[src/rtl/video_timing_pkg.sv]
// rtl/video_timing_pkg.sv - shared encodings and constants for the raster sequencer
package video_timing_pkg;

    localparam int CNT_W = 12;   // raster counter width (totals up to 4095)
    localparam int RES_W = 11;   // configurable active resolution width

    // Phase of one raster axis; the same encoding serves horizontal and vertical
    typedef enum logic [1:0] {
        ST_ACTIVE = 2'd0,
        ST_FRONT  = 2'd1,
        ST_SYNC   = 2'd2,
        ST_BACK   = 2'd3
    } phase_e;

    // 1080p60 timing
    localparam int H_FP_1080P  = 88;
    localparam int H_SYNC_1080P = 44;
    localparam int H_BP_1080P  = 148;
    localparam int V_FP_1080P  = 4;
    localparam int V_SYNC_1080P = 5;
    localparam int V_BP_1080P  = 36;
    localparam int H_RES_1080P = 1920;
    localparam int V_RES_1080P = 1080;

endpackage

[src/rtl/timing_axis.sv]
// rtl/timing_axis.sv - one raster axis: counter plus ACTIVE/FRONT/SYNC/BACK phase FSM
//
// Ports:
//   clock_i  pixel clock
//   reset_i  asynchronous active-high reset
//   step_i   advance the axis by one position this clock
//   res_i    active length of the axis
//   fp_i     front porch length (must be >= 1)
//   sync_i   sync length (must be >= 1)
//   bp_i     back porch length (must be >= 1)
//   count_o  current position, 0..total-1
//   state_o  current phase
//   wrap_o   high on the step that returns the axis from total-1 to 0
module timing_axis
    import video_timing_pkg::*;
(
    input  logic             clock_i,
    input  logic             reset_i,
    input  logic             step_i,
    input  logic [CNT_W-1:0] res_i,
    input  logic [CNT_W-1:0] fp_i,
    input  logic [CNT_W-1:0] sync_i,
    input  logic [CNT_W-1:0] bp_i,
    output logic [CNT_W-1:0] count_o,
    output phase_e           state_o,
    output logic             wrap_o
);

    logic [CNT_W-1:0] count_q, count_d;
    phase_e           state_q, state_d;

    // Last position of each phase; the FSM leaves a phase when the counter hits it.
    logic [CNT_W-1:0] active_end;
    logic [CNT_W-1:0] front_end;
    logic [CNT_W-1:0] sync_end;
    logic [CNT_W-1:0] total_end;

    assign active_end = res_i - CNT_W'(1);
    assign front_end  = active_end + fp_i;
    assign sync_end   = front_end + sync_i;
    assign total_end  = sync_end + bp_i;

    always_ff @(posedge clock_i or posedge reset_i) begin
        if (reset_i) begin
            count_q <= '0;
            state_q <= ST_ACTIVE;
        end else begin
            count_q <= count_d;
            state_q <= state_d;
        end
    end

    always_comb begin
        count_d = count_q;
        state_d = state_q;
        if (step_i) begin
            count_d = count_q + CNT_W'(1);
            unique case (state_q)
                ST_ACTIVE: if (count_q == active_end) state_d = ST_FRONT;
                ST_FRONT:  if (count_q == front_end)  state_d = ST_SYNC;
                ST_SYNC:   if (count_q == sync_end)   state_d = ST_BACK;
                ST_BACK: begin
                    if (count_q == total_end) begin
                        state_d = ST_ACTIVE;
                        count_d = '0;
                    end
                end
            endcase
        end
    end

    always_comb begin
        count_o = count_q;
        state_o = state_q;
        wrap_o  = step_i && (state_q == ST_BACK) && (count_q == total_end);
    end

endmodule

[src/rtl/video_timing_ctrl.sv]
// rtl/video_timing_ctrl.sv - raster sequencer with frame-aligned resolution updates
//
// Ports:
//   clock_i            pixel clock
//   reset_i            asynchronous active-high reset
//   enable_i           advance one pixel per clock when high; everything holds when low
//   res_horizontal_i   requested active width (0 = keep current)
//   res_vertical_i     requested active height (0 = keep current)
//   cfg_update_i       capture the requested resolution as pending
//   h_sync_pulse_o     horizontal sync, SYNC_POL when asserted
//   v_sync_pulse_o     vertical sync, SYNC_POL when asserted
//   active_video_o     pixel lies in the active area
//   pixel_x_o          horizontal position of the presented pixel
//   pixel_y_o          vertical position of the presented pixel
//   line_start_o       presented pixel has x == 0
//   frame_start_o      presented pixel has x == 0 and y == 0
module video_timing_ctrl
    import video_timing_pkg::*;
#(
    parameter int   H_FP      = H_FP_1080P,
    parameter int   H_SYNC    = H_SYNC_1080P,
    parameter int   H_BP      = H_BP_1080P,
    parameter int   V_FP      = V_FP_1080P,
    parameter int   V_SYNC    = V_SYNC_1080P,
    parameter int   V_BP      = V_BP_1080P,
    parameter int   H_RES_DEF = H_RES_1080P,
    parameter int   V_RES_DEF = V_RES_1080P,
    parameter logic SYNC_POL  = 1'b1
) (
    input  logic             clock_i,
    input  logic             reset_i,
    input  logic             enable_i,
    input  logic [RES_W-1:0] res_horizontal_i,
    input  logic [RES_W-1:0] res_vertical_i,
    input  logic             cfg_update_i,
    output logic             h_sync_pulse_o,
    output logic             v_sync_pulse_o,
    output logic             active_video_o,
    output logic [CNT_W-1:0] pixel_x_o,
    output logic [CNT_W-1:0] pixel_y_o,
    output logic             line_start_o,
    output logic             frame_start_o
);

    // Resolution shadowing
    logic [RES_W-1:0] h_res_q, h_res_d;
    logic [RES_W-1:0] v_res_q, v_res_d;
    logic [RES_W-1:0] pend_h_q, pend_h_d;
    logic [RES_W-1:0] pend_v_q, pend_v_d;
    logic             pend_valid_q, pend_valid_d;

    // Axis state
    logic [CNT_W-1:0] h_count, v_count;
    phase_e           h_state, v_state;
    logic             h_wrap, v_wrap;

    timing_axis u_h_axis (
        .clock_i (clock_i),
        .reset_i (reset_i),
        .step_i  (enable_i),
        .res_i   ({1'b0, h_res_q}),
        .fp_i    (CNT_W'(H_FP)),
        .sync_i  (CNT_W'(H_SYNC)),
        .bp_i    (CNT_W'(H_BP)),
        .count_o (h_count),
        .state_o (h_state),
        .wrap_o  (h_wrap)
    );

    // The vertical axis only moves when a line completes; its wrap is the frame wrap.
    timing_axis u_v_axis (
        .clock_i (clock_i),
        .reset_i (reset_i),
        .step_i  (h_wrap),
        .res_i   ({1'b0, v_res_q}),
        .fp_i    (CNT_W'(V_FP)),
        .sync_i  (CNT_W'(V_SYNC)),
        .bp_i    (CNT_W'(V_BP)),
        .count_o (v_count),
        .state_o (v_state),
        .wrap_o  (v_wrap)
    );

    // A capture on the wrap clock is folded in before the apply decision so that
    // it takes effect in the frame beginning on that same edge. Both axes sit at
    // their last position on the wrap, so changing res here never tears a frame.
    always_comb begin
        pend_h_d     = cfg_update_i ? res_horizontal_i : pend_h_q;
        pend_v_d     = cfg_update_i ? res_vertical_i   : pend_v_q;
        pend_valid_d = cfg_update_i | pend_valid_q;
        h_res_d      = h_res_q;
        v_res_d      = v_res_q;
        if (v_wrap && pend_valid_d) begin
            if (pend_h_d != '0) h_res_d = pend_h_d;
            if (pend_v_d != '0) v_res_d = pend_v_d;
            pend_valid_d = 1'b0;
        end
    end

    always_ff @(posedge clock_i or posedge reset_i) begin
        if (reset_i) begin
            h_res_q      <= RES_W'(H_RES_DEF);
            v_res_q      <= RES_W'(V_RES_DEF);
            pend_h_q     <= '0;
            pend_v_q     <= '0;
            pend_valid_q <= 1'b0;
        end else begin
            h_res_q      <= h_res_d;
            v_res_q      <= v_res_d;
            pend_h_q     <= pend_h_d;
            pend_v_q     <= pend_v_d;
            pend_valid_q <= pend_valid_d;
        end
    end

    // Output decode: registered from the counters, so every output describes the
    // pixel the counters held on the previous enabled clock.
    logic             h_sync_d, v_sync_d, active_d, line_start_d, frame_start_d;
    logic             h_sync_q, v_sync_q, active_q, line_start_q, frame_start_q;
    logic [CNT_W-1:0] pixel_x_q, pixel_y_q;

    always_comb begin
        h_sync_d      = (h_state == ST_SYNC) ? SYNC_POL : ~SYNC_POL;
        v_sync_d      = (v_state == ST_SYNC) ? SYNC_POL : ~SYNC_POL;
        active_d      = (h_state == ST_ACTIVE) && (v_state == ST_ACTIVE);
        line_start_d  = (h_count == '0);
        frame_start_d = (h_count == '0) && (v_count == '0);
    end

    always_ff @(posedge clock_i or posedge reset_i) begin
        if (reset_i) begin
            h_sync_q      <= ~SYNC_POL;
            v_sync_q      <= ~SYNC_POL;
            active_q      <= 1'b0;
            line_start_q  <= 1'b0;
            frame_start_q <= 1'b0;
            pixel_x_q     <= '0;
            pixel_y_q     <= '0;
        end else if (enable_i) begin
            h_sync_q      <= h_sync_d;
            v_sync_q      <= v_sync_d;
            active_q      <= active_d;
            line_start_q  <= line_start_d;
            frame_start_q <= frame_start_d;
            pixel_x_q     <= h_count;
            pixel_y_q     <= v_count;
        end
    end

    assign h_sync_pulse_o = h_sync_q;
    assign v_sync_pulse_o = v_sync_q;
    assign active_video_o = active_q;
    assign line_start_o   = line_start_q;
    assign frame_start_o  = frame_start_q;
    assign pixel_x_o      = pixel_x_q;
    assign pixel_y_o      = pixel_y_q;

endmodule

[config.mk]
export PLATFORM = ihp-sg13g2
export DESIGN_NAME = video_timing_ctrl
export DESIGN_NICKNAME = d
export VERILOG_FILES = /design/src/rtl/video_timing_pkg.sv /design/src/rtl/timing_axis.sv /design/src/rtl/video_timing_ctrl.sv
export SDC_FILE = /design/constraint.sdc
export NUM_CORES = 1
export LEC_CHECK = 0
export BUFFER_PORTS_ARGS = -buffer_cell sg13g2_buf_2
export CAP_MARGIN = 5
export CORE_ASPECT_RATIO = 0.9
export CORE_MARGIN = 20
export CORE_UTILIZATION = 55
export DETAILED_ROUTE_END_ITERATION = 10
export PLACE_DENSITY = 0.85
export RECOVER_POWER = 25
export SETUP_SLACK_MARGIN = 0.4
export SKIP_CTS_REPAIR_TIMING = 1
export SYNTH_ARGS = -nofsm -noshare
export SYNTH_HDL_FRONTEND = slang
export SYNTH_SLANG_ARGS = --single-unit
export TNS_END_PERCENT = 1
[constraint.sdc]
create_clock -name clock_i -period 8.2 [get_ports clock_i]
set_clock_uncertainty 0.15 [all_clocks]
set_input_delay 2.46 -clock clock_i [delete_from_list [all_inputs] [get_ports clock_i]]
set_output_delay 2.46 -clock clock_i [all_outputs]
set_load 0.01 [all_outputs]
Word-level counts from Yosys, hierarchy flattened

Index checks and enable logic that the tools add are counted.

$add $sub $neg: 10
Reduce and logical (&&, ||, !) cells: 17
Equal/unequal tests: 22
Bitwise gates (word level): 1
Mux-type cells: 19

Operators with widths:

| operator                                               | count |
|---|---|
| == test 12 bit                                         | 8 |
| 2-to-1 mux 12 bit                                      | 4 |
| adder 12 x 1 -> 12 bit (second input constant)         | 2 |
| adder 12 x 3 -> 12 bit (second input constant)         | 2 |
| adder 12 x 6 -> 12 bit (second input constant)         | 2 |
| zero test 12 bit                                       | 2 |
| subtractor 11 x 1 -> 12 bit (second input constant)    | 2 |
| 2-to-1 mux 11 bit                                      | 2 |
| nonzero test 11 bit                                    | 2 |
| 2-to-1 mux 2 bit                                       | 8 |
| inequality test 2 x 1 -> 1 bit (second input constant) | 8 |
| case mux 2 bit (4 select lines)                        | 2 |
| adder 12 x 7 -> 12 bit (second input constant)         | 1 |
| adder 12 x 8 -> 12 bit (second input constant)         | 1 |
| AND reduction 5 bit                                    | 2 |
| == test 2 bit (second input constant)                  | 4 |
| logical AND 1 bit                                      | 7 |
| == test 2 x 1 -> 1 bit (second input constant)         | 2 |
| zero test 2 bit                                        | 2 |
| AND reduction 2 bit                                    | 2 |
| 2-to-1 mux 1 bit                                       | 3 |
| bitwise OR 1 bit                                       | 1 |

Output and inout bits: 29
Bits in registers: 102
Word-level logic and storage cells: 85
Input port bits: 26

Longest topological paths before layout

Gate-level depths: netlist (run 1).

Depth in word-level cells: 10
Mapped depth: 15
Mapped depth without buffers: 9

Hierarchy

Synthesis (run 1) repeated with hierarchy kept, for this count alone.

Cells, all modules: 1379
Area total of the unflattened synthesis: 19079.5 sq um

By module, submodules not included:

| module            | instances | area each (sq um) | sequential area each (sq um) | cells each |
|---|---|---|---|---|
| timing_axis       | 2         | 6761.9            | 685.8                        | 576 |
| video_timing_ctrl | 1         | 5555.7            | 3625.2                       | 227 |

Least setup slack after synthesis (run 1)

OpenSTA, ideal clock, no wires.

Path type: input to register
Start point: input cfg_update_i
End point: register h_res_q[10]
Cell stages on the path: 8
Slack: 4.295 ns
Data arrival time: 3.633 ns
Cells stage by stage: buf_1 > buf_1 > mux2_1 > nor4_1 > nand3_1 > nand4_1 > buf_4 > mux2_1

Word-level cells in the longest chain between the ends: 3
Elaborated cells on any way between the ends: 5
Those cells by class: 1 x mux; 1 x bitwise; 3 x reduce/logical

Ends and longest elaborated chain:

| what                          | line                     | text |
|---|---|---|
| start, declared               | video_timing_ctrl.sv:35  | `input logic cfg_update_i,` |
| 2-to-1 mux 11 bit             | video_timing_ctrl.sv:88  | `pend_h_d = cfg_update_i ? res_horizontal_i : pend_h_q;` |
| net pend_h_d[5]               | video_timing_ctrl.sv:48  | `logic [RES_W-1:0] pend_h_q, pend_h_d;` |
| nonzero test 11 bit           | video_timing_ctrl.sv:94  | `if (pend_h_d != '0) h_res_d = pend_h_d;` |
| AND reduction 2 bit (no line) | -                        |  |
| end signal, assigned          | video_timing_ctrl.sv:102 | `h_res_q <= RES_W'(H_RES_DEF);` |
| end signal, assigned          | video_timing_ctrl.sv:108 | `h_res_q <= h_res_d;` |
| end, declared                 | video_timing_ctrl.sv:46  | `logic [RES_W-1:0] h_res_q, h_res_d;` |

The timed path passes the listed nets, and every way through them passes these cells.
A chain may end at the register's enable or synchronous reset.

Worst setup path after layout (run 1)

Start point: input cfg_update_i
End point: register h_res_q[5]

Word-level cells in the longest chain between the ends: 3
Elaborated cells on any way between the ends: 5
Those cells by class: 1 x mux; 1 x bitwise; 3 x reduce/logical

Ends and longest elaborated chain:

| what                          | line |
|---|---|
| 2-to-1 mux 11 bit *           | video_timing_ctrl.sv:88 |
| net pend_h_d[5]               | video_timing_ctrl.sv:48 |
| nonzero test 11 bit           | video_timing_ctrl.sv:94 |
| AND reduction 2 bit (no line) | - |

The timed path passes the listed nets; every way through them passes the cells marked *.

==> run summary, run 1 <==
IO Port Bufs: 54
Hold Vio Cnt, Final: 0
Initial antenna violation count: 0
HP Class: flip-flop to flip-flop
1st-iter DRT viols: 302
Mapped Nets: 819
First-pass GRT wire length: 36300 um
Worst VDD drop: 0.00151 V
Post-DR wirelength/cell: 25.8 um
YS warnings: 1
Switching share of power: 18.3%
Clk slew on worst S/H paths: 0.03 ns
Grt ovf: 0
H-tree depth: 4
Worst-margin pin slew: 0.604 ns
Worst R2R Start: h_res_q[4]$_DFFE_PP0P_
Register bit total from synthesis: 102
Share of cells above drive strength 1: 8.69%
Worst R2R End: h_res_q[5]$_DFFE_PP0P_
Failing checks: max-fanout violations
Synth Instances: 793
DR DRC count: 0
Max-fanout violation count: 1
Max frequency: 244 MHz
Pwr/cell area: 98.9 mW/mm^2
Largest net degree at the start of global routing: 17
Crit end category: flip-flop
Hold Crit Depth: 2
Clk sinks: 102
Mapped Area: 0.0122 mm^2
CP arrival: 4.13 ns
Synth cell types: 32
Initial Utilization: 57.3%
RePlAce Congestion: 0.519
Fin Setup TNS: 0 ns
Die height: 181 um
Critical path class: input port to flip-flop
Pint: 1.08 mW
Fill cells: 1066
Site row count: 36
Vias in the first global route: 5858
IO Pins: 55
N_taps: 0
Status: finished with violations
Most common cell after layout, fill and taps aside: dfrbpq_1
Most Crowded Layer GR: Metal2
Min Hold Slack: 0.150 ns
Yosys top cell area share: 40.9%
Synth top area cells: dfrbpq_1, mux2_1, o21ai_1, xnor2_1, buf_1
Flop pwr share: 56.3%
Cell mode on critical path: buf_1
P_sw: 0.241 mW
Slowest stage delay, CP: 0.24 ns
LEAKAGE: 578 nW
Post-layout minimum cycle time: 4.11 ns
Final Setup Violations: 0
Register area share after synthesis: 40.9%
Maxcap violations: 0
Avg Inst Size Synth: 15.4 um^2
Number of iterations in the first detailed-routing pass: 4
CTS Root Cell: buf_8
Placeable Area: 0.0213 mm^2
NumNets Final: 881
R2R depth: 11
Final period util: 50.1%
Worst path cell trace: buf_1 -> buf_1 -> buf_1 -> mux2_1 -> nor4_1 -> nand3_1 -> nand4_1 -> buf_1 -> mux2_1
Post-synth top area cell: dfrbpq_1
Ant diodes: 0
Metal4 Resource Use GR: 0%
Avg Vias per Cell: 6.64
Hold worst-path end: frame_start_o$_DFFE_PP0P_
CP max stage cell: buf_1
CP delay by family, top: buffers and inverters
Critical Path Fanout Max: 8
Headroom to the max-slew limit: 75.9%
Antenna viol nets, final: 0
Area Overhead vs Synth: 9.16%
Clk pwr share: 33.3%
Die W: 197 um
Final WL: 22300 um
Die ar.: 0.0357 mm^2
WP buf/inv: 4
Clk Latency, worst-skew pair: 0.30 ns
Max Slew Vio Count: 0
CTS tree: built
GR Layer Usage Metal3: 15.8%
Element type at the critical path start: input port
RSZ-0062 raised after global routing: no
DP HPWL: 17300 um
Req. time, crit path: 8.22 ns
Metal2 usage: 18.1%
Clock Path Buffers: 2
Highest-count cells in the layout ignoring fill and taps: dfrbpq_1, o21ai_1, mux2_1, buf_1, nor2_1
Total Routing Usage GR: 8.44%
Hold Path Origin: frame_start_o$_DFFE_PP0P_
R2R Setup Slk: 5.19 ns
Via count: 5733
Combinational power share: 10.4%
Total CTS buffers: 17
layout make-up:
cell class	instances	area, um^2	area share [%]
clock inverter	10	54.4	0.408
inverter	29	158	1.18
clock buffer	17	749	5.62
multi-input combinational	581	6370	47.8
sequential	102	5000	37.5
timing repair buffer	124	994	7.46
routing by layer:
metal | wire [um] | part of all wire [%]
Metal5 | 0 | 0
Metal2 | 9900 | 44
Metal3 | 11700 | 53
Metal4 | 635 | 2.9
worst max-delay path by stage:
| stage | end | start | cells after the start | slack [ns] |
|---|---|---|---|---|
| CTS | h_res_q[4]$_DFFE_PP0P_ | cfg_update_i | 9 | 4.16 |
| floorplan | active_video_o$_DFFE_PP0P_ | reset_i | 1 | 3.63 |
| detailed placement | h_res_q[5]$_DFFE_PP0P_ | cfg_update_i | 9 | 3.85 |
| global route | h_res_q[4]$_DFFE_PP0P_ | cfg_update_i | 9 | 3.94 |
| global placement | h_res_q[6]$_DFFE_PP0P_ | cfg_update_i | 9 | 3.92 |
| finish | h_res_q[5]$_DFFE_PP0P_ | cfg_update_i | 9 | 4.09 |
kinds of logic after synthesis:
group | after synthesis | synth area share, %
AND/OR/NAND/NOR | 312 | 23.6
AO/OA/AOI/OAI | 147 | 11.9
buffers and inverters | 110 | 6.87
flip-flops | 102 | 40.9
multiplexers | 73 | 10.9
XOR/XNOR | 49 | 5.83
power by group through the flow:
stage / Sequential [mW] / Combinational, mW / Clock, mW
floorplan: 0.738 / 0.104 / 0
global placement: 0.747 / 0.133 / 0
detailed placement: 0.747 / 0.136 / 0
CTS: 0.742 / 0.137 / 0.445
global route: 0.746 / 0.150 / 0.466
finish: 0.742 / 0.137 / 0.439
state kept, by name, summed over array words and instances, names as in the netlist:
name,cells
pixel_x_o,12
pixel_y_o,12
u_h_axis.count_o,12
u_v_axis.count_o,12
h_res_q,11
pend_h_q,11
pend_v_q,11
v_res_q,11
u_h_axis.state_o,2
u_v_axis.state_o,2
active_video_o,1
frame_start_o,1
h_sync_pulse_o,1
line_start_o,1
pend_valid_q,1
v_sync_pulse_o,1
worst register-to-register path, delay by kind of cell (launching register included):
family,cells,stage delay (ns)
buf+inv,2,0.45
simple gates,7,1.71
flops,1,0.21
compound gates,1,0.20
mux,1,0.18
stage by stage:
stage          cell area, um^2  utilization [%]  setup slack [ns]  instances  total power [mW]
2_1_floorplan            12200                -              3.63        793             0.842
5_1_grt                  13300             62.6              3.94        863              1.36
3_3_place_gp             12500             58.8              3.92        836             0.880
4_1_cts                  13300             62.6              4.16        863              1.32
3_5_place_dp             12500             58.8              3.85        836             0.884
6_report                 13300             62.6              4.09        863              1.32
synth_stat cells:
| cell | instances |
|---|---|
| buf_8 | 2 |
| a22oi_1 | 15 |
| nand2_1 | 52 |
| buf_1 | 64 |
| nor4_2 | 2 |
| nor4_1 | 25 |
| nand2b_1 | 16 |
| nor3_2 | 2 |
| or4_1 | 6 |
| or3_1 | 5 |
| o21ai_1 | 76 |
| buf_2 | 9 |
| inv_1 | 29 |
| xnor2_1 | 33 |
| and2_1 | 22 |
| nand3b_1 | 11 |
| nor2_1 | 53 |
| and4_1 | 5 |
| nand2_2 | 2 |
| nor3_1 | 39 |
| nand3_1 | 33 |
| nand4_1 | 14 |
| a21o_1 | 8 |
| dfrbpq_1 | 102 |
| or2_1 | 10 |
| nor2b_1 | 11 |
| a21oi_1 | 37 |
| xor2_1 | 16 |
| buf_4 | 6 |
| a221oi_1 | 11 |
| and3_1 | 4 |
| mux2_1 | 73 |
Note: power is estimated with default switching activity, not from simulation.
==> inputs of run 2 (changes only) <==
Clock period 8.2 ns to 4.25 ns, I/O delays scaled along.
==> run summary, run 2 (synthesis gave the netlist of run 1 again) <==
Cell mode on critical path: buf_1
Clk Latency, worst-skew pair: 0.30 ns
Initial Utilization: 57.3%
Ant diodes: 0
Status: finished with violations
LEAKAGE: 573 nW
Hold Vio Cnt, Final: 0
NumNets Final: 882
IO Pins: 55
Req. time, crit path: 4.28 ns
Max Slew Vio Count: 0
1st-iter DRT viols: 345
DP Area: 0.0125 mm^2
Final WL: 23000 um
Pwr/cell area: 191 mW/mm^2
Max-fanout violation count: 1
Crit end category: flip-flop
Layout Cells excl Fill: 864
Wire length on Metal2: 10500 um
CTS tree: built
Area Overhead vs Synth: 9.22%
Post-layout minimum cycle time: 2.99 ns
Largest net degree at the start of global routing: 17
Final Setup Violations: 0
Worst VDD drop: 0.00295 V
Die height: 181 um
Post-DR wirelength/cell: 26.6 um
DP HPWL: 17500 um
DR DRC count: 0
CP max stage cell: nand4_1
Worst-margin pin slew: 0.573 ns
CTS Root Cell: buf_8
Total Routing Usage GR: 8.56%
WP buf/inv: 2
RSZ-0062 raised after global routing: no
Maxcap violations: 0
DP Cell Count: 837
HP Class: flip-flop to flip-flop
Site row count: 36
Total CTS buffers: 17
Final period util: 70.3%
Via count: 5779
First-pass GRT wire length: 36500 um
Headroom to the max-slew limit: 77.2%
Failing checks: max-fanout violations
N_taps: 0
Avg Vias per Cell: 6.69
IO Port Bufs: 54
Critical Path Fanout Max: 8
Antenna viol nets, final: 0
Final worst slack: 1.26 ns
Die W: 197 um
Vias in the first global route: 5782
Top Metal Used: Metal5
Grt ovf: 0
Share of cells above drive strength 1: 8.68%
Highest-count cells in the layout ignoring fill and taps: dfrbpq_1, o21ai_1, mux2_1, buf_1, nor2_1
Min Hold Slack: 0.140 ns
Most common cell after layout, fill and taps aside: dfrbpq_1
Fill cells: 1082
Die ar.: 0.0357 mm^2
Critical path class: flip-flop to flip-flop
Clk sinks: 102
Clock Path Buffers: 2
Routed wl Metal3: 11800 um
Post-layout instance area: 0.0133 mm^2
Metal4 WL post-DR: 666 um
Clk slew on worst S/H paths: 0.03 ns
H-tree depth: 4
Register area: 0.00500 mm^2
Element type at the critical path start: flip-flop
CP delay by family, top: simple AND/OR/NAND/NOR gates
RePlAce Congestion: 0.514
Fin Setup TNS: 0 ns
Footprint of the multi-input gates: 0.00637 mm^2
Placeable Area: 0.0213 mm^2
Initial antenna violation count: 0
Max frequency: 335 MHz
Slowest stage delay, CP: 0.34 ns
Worst path cell trace: buf_1 -> o21ai_1 -> or4_1 -> nand2_2 -> a221oi_1 -> nand3_1 -> nor4_2 -> and2_1 -> nand4_1 -> buf_1 -> mux2_1
Worst slack, placed: 1.27 ns
CP arrival: 3.02 ns
Number of iterations in the first detailed-routing pass: 4
[run 2: layer usage]
layer   GRT usage [%]  vias to the layer above
Metal1              -                     2979
Metal2           18.8                     2656
Metal3           15.7                      142
Metal4              0                        2
Metal5              0                        -
[run 2: path summary, 6_finish.rpt]
check	start	endpoint	slack, ns	depth (start not counted)
max	h_res_q[1]$_DFFE_PP0P_	h_res_q[6]$_DFFE_PP0P_	1.26	11
min	pixel_x_o[3]$_DFFE_PP0P_	pixel_x_o[3]$_DFFE_PP0P_	0.14	2
max reg2reg	h_res_q[1]$_DFFE_PP0P_	h_res_q[6]$_DFFE_PP0P_	1.26	11
min reg2reg	pixel_x_o[3]$_DFFE_PP0P_	pixel_x_o[3]$_DFFE_PP0P_	0.14	2
max in group asynchronous	reset_i	pixel_x_o[9]$_DFFE_PP0P_	2.05	5
min in group asynchronous	reset_i	pend_h_q[1]$_DFF_PP0_	1.18	2
[run 2: layout make-up]
class	count	area share, %
multi-input cells	581	47.8
flip-flops and latches	102	37.5
repair buffers	125	7.51
clock buffers	17	5.62
inverters	29	1.18
clock inverters	10	0.408
[run 2: power by group]
group          total (mW)  switching [mW]  internal (mW)
Clock               0.850           0.279          0.570
Sequential           1.43          0.0501           1.38
Combinational       0.265           0.145          0.121
[run 2: worst min-delay path: cells and delay by family (launching register included)]
family                 cells  cell delay [ns]
AOI/OAI and AO/OA          1             0.05
buffers and inverters      1             0.04
DFF                        1             0.17
[run 2: through the flow]
stage	total power [mW]	util [%]
final	2.55	62.6
after CTS	2.56	62.6
after global routing	2.63	62.6
after global placement	1.70	58.9
after floorplan	1.62	-
after detailed placement	1.71	58.9
==> inputs of run 3 (changes only) <==
Settings changed: PLACE_DENSITY 0.85 to 0.88.
Clock period 4.25 ns to 2.6 ns, I/O delays scaled along.
==> run summary, run 3 (synthesis gave the netlist of run 1 again) <==
Headroom to the max-slew limit: 86.4%
CP arrival: 2.31 ns
Largest net degree at the start of global routing: 17
Final WL: 23800 um
Initial Utilization: 57.3%
Pwr/cell area: 308 mW/mm^2
Hold Crit Depth: 2
RePlAce Congestion: 0.515
Clk slew on worst S/H paths: 0.03 ns
Grt ovf: 0
Wire length on Metal2: 11200 um
Worst R2R Start: h_res_q[0]$_DFFE_PP0P_
Req. time, crit path: 2.63 ns
Final Setup Violations: 0
Fin Setup TNS: 0 ns
DP HPWL: 18100 um
Worst-margin pin slew: 0.340 ns
HP Class: flip-flop to flip-flop
NumNets Final: 911
Hold Path Origin: pixel_x_o[3]$_DFFE_PP0P_
Hold Vio Cnt, Final: 0
Routed wl Metal3: 11800 um
P_sw: 0.797 mW
1st-iter DRT viols: 341
Clk pwr share: 33.4%
Hold worst-path end: pixel_x_o[3]$_DFFE_PP0P_
Vias in the first global route: 5819
Clk sinks: 102
Initial antenna violation count: 0
Worst R2R End: v_res_q[4]$_DFFE_PP1P_
Share of cells above drive strength 1: 9.97%
N_taps: 0
Element type at the critical path start: flip-flop
R2R Setup Slk: 0.32 ns
Clk Latency, worst-skew pair: 0.30 ns
Site row count: 36
Total CTS buffers: 17
Critical path class: flip-flop to flip-flop
H-tree depth: 4
CTS Root Cell: buf_8
Maxcap violations: 0
Crit end category: flip-flop
Max Slew Vio Count: 0
Post-layout instance area: 0.0136 mm^2
Failing checks: max-fanout violations
DP Area: 0.0127 mm^2
Combinational power share: 10.8%
Metal4 WL post-DR: 781 um
Ant diodes: 0
Post-DR wirelength/cell: 26.6 um
Status: finished with violations
Max frequency: 438 MHz
Die height: 181 um
RSZ-0062 raised after global routing: yes
CTS tree: built
Antenna viol nets, final: 0
Critical Path Fanout Max: 6
LEAKAGE: 568 nW
IO Port Bufs: 54
R2R depth: 12
Design Power: 4.19 mW
Die W: 197 um
Max-fanout violation count: 1
Clock Path Buffers: 2
Highest-count cells in the layout ignoring fill and taps: dfrbpq_1, buf_1, o21ai_1, mux2_1, buf_2
Top Metal Used: Metal5
Total Routing Usage GR: 8.81%
Final period util: 87.8%
Worst VDD drop: 0.00574 V
Register area: 0.00500 mm^2
Most common cell after layout, fill and taps aside: dfrbpq_1
Post-layout minimum cycle time: 2.28 ns
First-pass GRT wire length: 37300 um
Number of iterations in the first detailed-routing pass: 7
Area Overhead vs Synth: 11.5%
Die ar.: 0.0357 mm^2
Flop pwr share: 55.9%
Fill cells: 1025
Via count: 5988
DR DRC count: 0
Footprint of the multi-input gates: 0.00642 mm^2
Placeable Area: 0.0213 mm^2
Avg Vias per Cell: 6.71
Switching share of power: 19.0%
IO Pins: 55
Pint: 3.40 mW
[run 3: metal layers]
metal,vias to the layer above,GRT usage (%)
Metal1,3042,-
Metal2,2764,20.3
Metal3,180,15.5
Metal4,2,0
Metal5,-,0
[run 3: worst max path at each step]
stage	from	slack (ns)	to	cells after the start
6_report	h_res_q[0]$_DFFE_PP0P_	0.32	v_res_q[4]$_DFFE_PP1P_	12
3_5_place_dp	h_res_q[0]$_DFFE_PP0P_	0.13	v_res_q[4]$_DFFE_PP1P_	11
3_3_place_gp	cfg_update_i	0.26	h_res_q[5]$_DFFE_PP0P_	8
2_1_floorplan	cfg_update_i	0.37	h_res_q[6]$_DFFE_PP0P_	8
4_1_cts	h_res_q[0]$_DFFE_PP0P_	0.11	v_res_q[5]$_DFFE_PP1P_	11
5_1_grt	h_res_q[2]$_DFFE_PP0P_	0.20	h_res_q[7]$_DFFE_PP1P_	10
[run 3: metrics by stage]
step                      hold slack (ns)  setup slack, ns  cells  util [%]
after detailed placement            0.145            0.131    854      59.5
after floorplan                     0.129            0.375    793         -
after global routing                0.160            0.201    893      63.9
final                               0.143            0.316    893      63.9
after CTS                           0.144            0.109    881      63.2
after global placement              0.131            0.257    854      59.5
[run 3: final cells by class]
class / count / area share, %
clock buffer: 17 / 5.51
clock inverter: 10 / 0.400
inverter: 29 / 1.16
multi-input combinational: 581 / 47.2
sequential: 102 / 36.7
timing repair buffer: 154 / 9.05
[run 3: worst max-delay path, cell delays in order, from the launching register on]
cell	delay (ns)
dfrbpq_1	0.23
buf_1	0.16
nand2b_1	0.14
o21ai_1	0.12
a221oi_1	0.14
nor4_2	0.19
nand3_1	0.17
nor4_2	0.20
and2_2	0.19
nand4_1	0.10
buf_2	0.11
buf_2	0.11
mux2_1	0.14
[run 3: power by group through the flow]
stage                     logic, mW  clock network [mW]  registers (mW)
after floorplan               0.328                   0            2.32
after global placement        0.419                   0            2.35
after detailed placement      0.436                   0            2.36
after CTS                     0.442                1.41            2.34
after global routing          0.486                1.47            2.35
final                         0.451                1.40            2.34
